## src/rtl/clock24_pkg.sv

```systemverilog
// Shared constants and types for the clock24 timekeeping core.
package clock24_pkg;

  localparam int unsigned DIGIT_W          = 4;
  localparam int unsigned SEC_T_MAX        = 5;
  localparam int unsigned MIN_T_MAX        = 5;
  localparam int unsigned UNIT_MAX         = 9;
  localparam int unsigned HOUR_T_MAX       = 2;
  localparam int unsigned HOUR_U_MAX_AT_20 = 3;

  typedef logic [DIGIT_W-1:0] bcd_t;

  // Full time-of-day as six BCD digits, hours tens in the MSBs.
  typedef struct packed {
    bcd_t ht;
    bcd_t hu;
    bcd_t mt;
    bcd_t mu;
    bcd_t st;
    bcd_t su;
  } time_t;

  localparam time_t RESET_TIME = '0;

endpackage

```

## src/rtl/clock24_counter_bcd_mod60.sv

```systemverilog
// Two-digit BCD modulo-60 counter (00..59) with increment, clear and carry-out.
module bcd_mod60
  import clock24_pkg::*;
#(
  parameter int unsigned           TENS_MAX  = SEC_T_MAX,
  parameter logic [DIGIT_W-1:0]    RST_TENS  = '0,
  parameter logic [DIGIT_W-1:0]    RST_UNITS = '0
) (
  input  logic               clk,
  input  logic               rst_n,
  input  logic               inc,
  input  logic               clr,
  output logic [DIGIT_W-1:0] tens,
  output logic [DIGIT_W-1:0] units,
  output logic               carry_c
);

  localparam logic [DIGIT_W-1:0] T_MAX = DIGIT_W'(TENS_MAX);
  localparam logic [DIGIT_W-1:0] U_MAX = DIGIT_W'(UNIT_MAX);

  logic [DIGIT_W-1:0] tens_q, tens_d;
  logic [DIGIT_W-1:0] units_q, units_d;
  logic               at_max;

  // Next count: clear dominates increment; carry only on an accepted 59->00 step.
  always_comb begin
    tens_d  = tens_q;
    units_d = units_q;
    at_max  = (tens_q == T_MAX) && (units_q == U_MAX);
    carry_c = inc && !clr && at_max;
    if (clr) begin
      tens_d  = '0;
      units_d = '0;
    end else if (inc) begin
      if (units_q == U_MAX) begin
        units_d = '0;
        tens_d  = at_max ? '0 : tens_q + DIGIT_W'(1);
      end else begin
        units_d = units_q + DIGIT_W'(1);
      end
    end
  end

  // Digit registers.
  always_ff @(posedge clk or negedge rst_n) begin
    if (!rst_n) begin
      tens_q  <= RST_TENS;
      units_q <= RST_UNITS;
    end else begin
      tens_q  <= tens_d;
      units_q <= units_d;
    end
  end

  assign tens  = tens_q;
  assign units = units_q;

endmodule

```

## src/rtl/clock24_counter.sv

```systemverilog
// 24-hour BCD time-of-day counter with 1 Hz prescaler and manual set inputs.
// Optional alarm comparator enabled by defining CLOCK24_ALARM_EN.
module clock24_counter
  import clock24_pkg::*;
#(
  parameter int unsigned CLK_HZ = 50000000
) (
  input  logic               CLK,
  input  logic               RSTN,
  input  logic               EN,
  input  logic               SET_MIN,
  input  logic               SET_HOUR,
  output logic [DIGIT_W-1:0] HT,
  output logic [DIGIT_W-1:0] HU,
  output logic [DIGIT_W-1:0] MT,
  output logic [DIGIT_W-1:0] MU,
  output logic [DIGIT_W-1:0] ST,
  output logic [DIGIT_W-1:0] SU,
  output logic               SEC_TICK
`ifdef CLOCK24_ALARM_EN
  ,
  input  logic               ALM_ON,
  input  logic [7:0]         ALM_HOUR,
  input  logic [7:0]         ALM_MIN,
  output logic               ALARM
`endif
);

  localparam int unsigned        PRESC_W   = (CLK_HZ > 1) ? $clog2(CLK_HZ) : 1;
  localparam logic [PRESC_W-1:0] PRESC_MAX = PRESC_W'(CLK_HZ - 1);
  localparam logic [DIGIT_W-1:0] HT_MAX    = DIGIT_W'(HOUR_T_MAX);
  localparam logic [DIGIT_W-1:0] HU_MAX20  = DIGIT_W'(HOUR_U_MAX_AT_20);
  localparam logic [DIGIT_W-1:0] U_MAX     = DIGIT_W'(UNIT_MAX);

  logic [PRESC_W-1:0] presc_q, presc_d;
  logic [DIGIT_W-1:0] ht_q, ht_d;
  logic [DIGIT_W-1:0] hu_q, hu_d;
  logic               sec_tick_q, sec_tick_d;
  logic               set_any;
  logic               tick;
  logic               sec_inc;
  logic               sec_carry;
  logic               min_inc;
  logic               min_carry;
  logic               hour_inc;
  logic [DIGIT_W-1:0] st, su, mt, mu;

  // Prescaler next state and tick qualification; any SET restarts the second.
  always_comb begin
    presc_d    = presc_q;
    set_any    = SET_MIN || SET_HOUR;
    tick       = EN && (presc_q == PRESC_MAX);
    sec_inc    = tick && !set_any;
    sec_tick_d = sec_inc;
    if (set_any) begin
      presc_d = '0;
    end else if (EN) begin
      presc_d = tick ? '0 : presc_q + PRESC_W'(1);
    end
  end

  // Seconds: cleared by either SET, advanced only by an accepted tick.
  bcd_mod60 #(
    .TENS_MAX  (SEC_T_MAX),
    .RST_TENS  (RESET_TIME.st),
    .RST_UNITS (RESET_TIME.su)
  ) u_sec (
    .clk     (CLK),
    .rst_n   (RSTN),
    .inc     (sec_inc),
    .clr     (set_any),
    .tens    (st),
    .units   (su),
    .carry_c (sec_carry)
  );

  assign min_inc = SET_MIN || sec_carry;

  // Minutes: manual advance wraps without carrying; only a seconds carry ripples on.
  bcd_mod60 #(
    .TENS_MAX  (MIN_T_MAX),
    .RST_TENS  (RESET_TIME.mt),
    .RST_UNITS (RESET_TIME.mu)
  ) u_min (
    .clk     (CLK),
    .rst_n   (RSTN),
    .inc     (min_inc),
    .clr     (1'b0),
    .tens    (mt),
    .units   (mu),
    .carry_c (min_carry)
  );

  // Hours next state: 00..23 with the 23->00 wrap.
  always_comb begin
    ht_d     = ht_q;
    hu_d     = hu_q;
    hour_inc = SET_HOUR || (sec_carry && min_carry);
    if (hour_inc) begin
      if ((ht_q == HT_MAX) && (hu_q == HU_MAX20)) begin
        ht_d = '0;
        hu_d = '0;
      end else if (hu_q == U_MAX) begin
        hu_d = '0;
        ht_d = ht_q + DIGIT_W'(1);
      end else begin
        hu_d = hu_q + DIGIT_W'(1);
      end
    end
  end

  // Prescaler, hour digits and seconds pulse registers.
  always_ff @(posedge CLK or negedge RSTN) begin
    if (!RSTN) begin
      presc_q    <= '0;
      ht_q       <= RESET_TIME.ht;
      hu_q       <= RESET_TIME.hu;
      sec_tick_q <= 1'b0;
    end else begin
      presc_q    <= presc_d;
      ht_q       <= ht_d;
      hu_q       <= hu_d;
      sec_tick_q <= sec_tick_d;
    end
  end

  assign HT       = ht_q;
  assign HU       = hu_q;
  assign MT       = mt;
  assign MU       = mu;
  assign ST       = st;
  assign SU       = su;
  assign SEC_TICK = sec_tick_q;

`ifdef CLOCK24_ALARM_EN
  logic alarm_q, alarm_d;

  // Alarm match against the registered hours and minutes.
  always_comb begin
    alarm_d = ALM_ON && ({ht_q, hu_q} == ALM_HOUR) && ({mt, mu} == ALM_MIN);
  end

  // Alarm output register.
  always_ff @(posedge CLK or negedge RSTN) begin
    if (!RSTN) begin
      alarm_q <= 1'b0;
    end else begin
      alarm_q <= alarm_d;
    end
  end

  assign ALARM = alarm_q;
`endif

endmodule
```

## config.mk

```make
export PLATFORM = ihp-sg13g2
export DESIGN_NAME = clock24_counter
export DESIGN_NICKNAME = d
export VERILOG_FILES = /design/src/rtl/clock24_pkg.sv /design/src/rtl/clock24_counter_bcd_mod60.sv /design/src/rtl/clock24_counter.sv
export SDC_FILE = /design/constraint.sdc
export NUM_CORES = 1
export LEC_CHECK = 0
export ABC_AREA = 1
export BUFFER_PORTS_ARGS = -buffer_cell sg13g2_buf_1
export CAP_MARGIN = 20
export CORE_MARGIN = 24
export CORE_UTILIZATION = 30
export CTS_BUF_LIST = sg13g2_buf_16
export DETAILED_ROUTE_END_ITERATION = 12
export PLACE_DENSITY = 0.47
export RECOVER_POWER = 25
export SETUP_SLACK_MARGIN = 0.02
export SLEW_MARGIN = 10
export SYNTH_ARGS = -nofsm -noshare
export SYNTH_HDL_FRONTEND = slang
export SYNTH_SLANG_ARGS = --single-unit
```

## constraint.sdc

```tcl
create_clock -name CLK -period 1.2 [get_ports CLK]
set_input_delay 0.12 -clock CLK [delete_from_list [all_inputs] [get_ports CLK]]
set_output_delay 0.12 -clock CLK [all_outputs]
set_load 0.1 [all_outputs]
```

## Yosys cells after proc, flatten, opt, wreduce, memory -nomap -nowiden

Index checks and enable logic that the tools add are counted.

- Register bits: 51
- Output and inout bits: 25
- Word-level logic and storage cells: 59

- $add $sub $neg: 7
- Equal/unequal tests: 8
- Mux-type cells: 16
- Reduce and logical (&&, ||, !) cells: 20

Operator list:

| operator | count |
|---|---|
| $mux W26 | 3 |
| $mux W4 | 13 |
| $add A26 B1 Y26 const B | 1 |
| $eq A26 B26 Y1 const B | 1 |
| $add A4 B1 Y4 const B | 6 |
| $eq A4 B4 Y1 const B | 3 |
| $logic_and A1 B1 Y1 | 9 |
| $eq A4 B2 Y1 const B | 2 |
| $eq A4 B3 Y1 const B | 2 |
| $reduce_bool A2 Y1 | 4 |
| $reduce_and A2 Y1 | 3 |
| $logic_or A1 B1 Y1 | 3 |
| $logic_not A1 Y1 | 1 |

## Longest topological paths before layout

- Word-level depth: 10
- Gate-level depth with buffers: 13
- Mapped depth without buffers: 13

## Modules after synthesis

From an unflattened synthesis, not the netlist that was laid out.

- Cell total of the unflattened synthesis: 338
- Area, all modules: 4,904.1 um2

By module, submodules not included:

| module | times used | cells each | area each (um2) | seq. area each (um2) |
|---|---|---|---|---|
| clock24_counter | 1 | 218 | 3,235.0 | 1,714.6 |
| bcd_mod60 | 2 | 60 | 834.6 | 391.9 |

## Worst setup path before layout

OpenSTA, ideal clock, no wires.

- Kind: register -> register
- Start: reg u_min.units_q[0], in the netlist u_min.units[0]
- End: reg ht_q[1], in the netlist HT[1]
- Library setup time: 0.123 ns
- Arrival time: 1.404 ns
- Data required time: 1.077 ns
- Setup slack: -0.327 ns
- Cell stages (with the launch flop): 8
- Period minus slack after synthesis: 1.527 ns
- Cells stage by stage: dfrbpq_1 -> nand3_1 -> nor4_1 -> nand4_1 -> nand2_2 -> nand2_1 -> nand2_1 -> nand2_1

- Longest elaborated chain between the ends: 6

RTL lines:

| element | RTL line | text |
|---|---|---|
| start: declaration | clock24_counter_bcd_mod60.sv:22 | `logic [DIGIT_W-1:0] units_q, units_d;` |
| start signal: assignment | clock24_counter_bcd_mod60.sv:51 | `units_q <= units_d;` |
| $eq A4 B4 Y1 | clock24_counter_bcd_mod60.sv:29 | `at_max = (tens_q == T_MAX) && (units_q == U_MAX);` |
| $logic_and A1 B1 Y1 | clock24_counter_bcd_mod60.sv:29 |  |
| $logic_and A1 B1 Y1 | clock24_counter_bcd_mod60.sv:30 | `carry_c = inc && !clr && at_max;` |
| $logic_and A1 B1 Y1 | clock24_counter.sv:98 | `hour_inc = SET_HOUR \|\| (sec_carry && min_carry);` |
| $logic_or A1 B1 Y1 | clock24_counter.sv:98 |  |
| $reduce_and A2 Y1 (no line) | n/a |  |
| end signal: assignment | clock24_counter.sv:116 | `ht_q <= RESET_TIME.ht;` |
| end signal: assignment | clock24_counter.sv:121 | `ht_q <= ht_d;` |
| end: declaration | clock24_counter.sv:36 | `logic [DIGIT_W-1:0] ht_q, ht_d;` |

Every way passes these cells.
A chain may end at the register's enable or synchronous reset.

## Worst setup path in the final report

- Start: reg presc_q[3]
- End: reg presc_q[24]

- Longest elaborated chain between the ends: 5

RTL lines:

| element | RTL line | text |
|---|---|---|
| start: declaration | clock24_counter.sv:35 | `logic [PRESC_W-1:0] presc_q, presc_d;` |
| start signal: assignment | clock24_counter.sv:120 | `presc_q <= presc_d;` |
| branches (longest 2 deep; another with $add A26 B1 Y26) | n/a |  |
| $mux W26 * | clock24_counter.sv:58 | `presc_d = tick ? '0 : presc_q + PRESC_W'(1);` |
| $mux W26 * | clock24_counter.sv:57 | `end else if (EN) begin` |
| $mux W26 * | clock24_counter.sv:55 | `if (set_any) begin` |

Every way passes the cells marked *. The select of a mux whose other input is x is not followed.

==> impl_metrics.tcl <==
set metrics [dict create \
    swShare_pct 30.2 \
    clock_latency_ns 0.17 \
    fp.coreArea_um2 15900 \
    dp_cells 462 \
    grt_overflow 0 \
    wl_um 9930 \
    ys_warn_count 1 \
    rows 33 \
    intPower_uw 4080 \
    dr.first_iter.drc_count 75 \
    metal4WireLength_um 111 \
    synth_commonest_cells "60 x nand2_1, 51 x dfrbpq_1, 44 x inv_1" \
    nFillCells 1009 \
    yosysMostFrequentCell "nand2_1" \
    p_comb_share_pct 24.4 \
    cts_tree "done" \
    htreeDepth 3 \
    clk_pin_slew_ns 0.03 \
    synthTopCellsByArea "dfrbpq_1 51%, nand2_1 8.9%, nor2_1 5.9%" \
    routabilityCongestion 0.498 \
    area_delta_synth_final_pct 39.1 \
    cts_made_buffers 9 \
    cp_slowest_cell "nand4_1" \
    grt_pass1_vias 2710 \
    worstPathRequired_ns 1.24 \
    cp-start-kind "register" \
    vias_per_cell 5.19 \
    syn_nets 340 \
    start_util_pct 30.8 \
    grt_pass1_wl_um 16200 \
    p_sw_uw 1770 \
    fmax_mhz 730 \
    antenna_cells 0 \
    dieHeight_um 176 \
    setup_ws_ns -0.170 \
    status "finished, violations left" \
    synth-main-ff-cell "dfrbpq_1" \
    power.total_uw 5840 \
    grt_use_total_pct 4.55 \
    hpwl_um 7630 \
    path_cells "nand3_1 > nor3_2 > buf_2 > nand4_1 > buf_1 > nor3_2 > nand3_1 > buf_1 > nor2_2 > nor3_1" \
    tightest_slew_ns 0.428 \
    violations "negative setup slack" \
    stdcell_count 502 \
    path_class "reg -> reg" \
    regArea_um2 2540 \
    antenna_left 0 \
    yosysUniqueCellTypes 25 \
    syn_area_per_cell_um2 14.6 \
    drive_gt1_share_pct 22.9 \
    slowest_delay_ns 0.19 \
    pwr-share-seq_pct 47.8 \
    finClkSkew_ns 0.00445 \
    antenna_found_initial 0 \
    ctsRootBufferMaster "buf_16" \
    fin_crit_ns 1.37 \
    max-vdd-ir-drop_v 0.0140 \
    die_area_um2 30900 \
    setup_viol 37 \
    synth-seq-cells 51 \
    crit_buf_inv 3 \
    cp_top_family "simple AND/OR/NAND/NOR gates" \
    drv_fanout 0 \
    ys_seq_area_share_pct 51.0 \
    leakage_uw 0.600 \
    cap_violations 0 \
    dr_total_vias 2607 \
    grt_max_degree 9 \
    tapCellCount 0 \
    grt_setup_unrepaired "yes" \
    final_util_pct 42.8 \
    synth_area_um2 4900 \
    wl_per_cell_um 19.8 \
    dr_wl_metal3_um 4370 \
    cts_buffer_depth 2 \
    power.density_nw_per_um2 857 \
    drcViolationCount 0 \
    netlist_instances 335 \
    hold_class "in -> async" \
    crit_fanout 3 \
    min_period_over_period_pct 114 \
    multi_input_area_um2 2310 \
    slew_headroom_pct 82.9 \
    netlist.area_leader.share_pct 51.0 \
    synth_top_area_cell "dfrbpq_1" \
    numPortBuffers 29 \
    die_w_um 176 \
    end_kind "register" \
    final_nets 502 \
    slew_violations 0 \
    arrival_ns 1.41 \
    drt-metal2-wl_um 5450 \
    pin_count 30 \
    final-hold-violation-count 0 \
    clock_sinks 51 \
    firstDrtPassIters 4 \
    clkPwrFrac_pct 27.8 \
    setup_tns_ns -3.12 \
]
==> path summary, 6_finish.rpt <==
path	from	to	slack, ns	cells after the start
worst min-delay path	RSTN	presc_q[5]	0.27	1
worst max register to register	presc_q[3]	presc_q[24]	-0.17	10
max in group asynchronous	RSTN	u_sec.units[0]	0.40	3
worst min register to register	u_sec.tens[3]	u_sec.tens[3]	0.31	2
worst max-delay path	presc_q[3]	presc_q[24]	-0.17	10
min in group CLK	u_sec.tens[3]	u_sec.tens[3]	0.31	2
==> per-layer routing <==
layer	part of all wire (%)	global-route usage [%]	up-vias
Metal1	-	-	1475
Metal2	55	11.5	1109
Metal3	44	7.15	23
Metal4	1.1	0	0
Metal5	0	0	-
==> per-stage QoR <==
step | hold slack [ns] | cell area, um2 | worst slack, ns
2_1_floorplan | 0.211 | 4970 | -0.0442
3_3_place_gp | 0.300 | 5920 | -0.164
3_5_place_dp | 0.298 | 5920 | -0.197
4_1_cts | 0.306 | 6610 | -0.126
5_1_grt | 0.299 | 6820 | -0.289
6_report | 0.274 | 6820 | -0.170
==> registers in the layout, summed over array words and instances (netlist names) <==
signal and count:
u_sec.units 4, u_min.tens 4, SEC_TICK 1, HT 4, presc_q 26, u_sec.tens 4, u_min.units 4, HU 4
==> power groups by stage <==
stage	logic [uW]	registers, uW	clock network (uW)
2_1_floorplan	360	3530	0
3_3_place_gp	1400	2810	0
3_5_place_dp	1410	2810	0
4_1_cts	1430	2800	1670
5_1_grt	1520	2820	1730
6_report	1420	2790	1630
==> layout make-up <==
cell class                 count  share of cell area (%)
sequential                    51                    37.2
clock inverter                 7                   0.559
timing repair buffer         153                    18.3
inverter                      48                    4.15
multi-input combinational    234                    33.8
clock buffer                   9                    5.99
==> layout by cell type, fill, tap and decap left out, drive strengths merged, types with 2 or more instances in the layout <==
cell type,instances
dfrbpq,51
nor4,7
a21oi,15
nor3,21
nand2b,4
inv,55
a221oi,2
nand4,8
nor2,43
nand3b,2
xor2,4
xnor2,11
buf,162
o21ai,17
nand3,30
nor2b,4
nand2,64
==> repair_timing <==
| action | 4_1_cts | 5_1_grt |
|---|---|---|
| setup buffers | 18 | 18 |
| pin swaps | 17 | 20 |
| hold endpoints to repair | 0 | 0 |
| endpoints found under the setup margin | 38 | 39 |
| resized for setup | 27 | 37 |
| hold buffers | 0 | 0 |
==> logic make-up after synthesis <==
kind of cell	Yosys count	synth area share (%)
and+or+nand+nor	184	31.8
DFF	51	51.0
buffers and inverters	50	6.00
AOI/OAI and AO/OA	35	6.77
xor gates and xnor gates	15	4.44
Power figures use the tool's default switching activity.
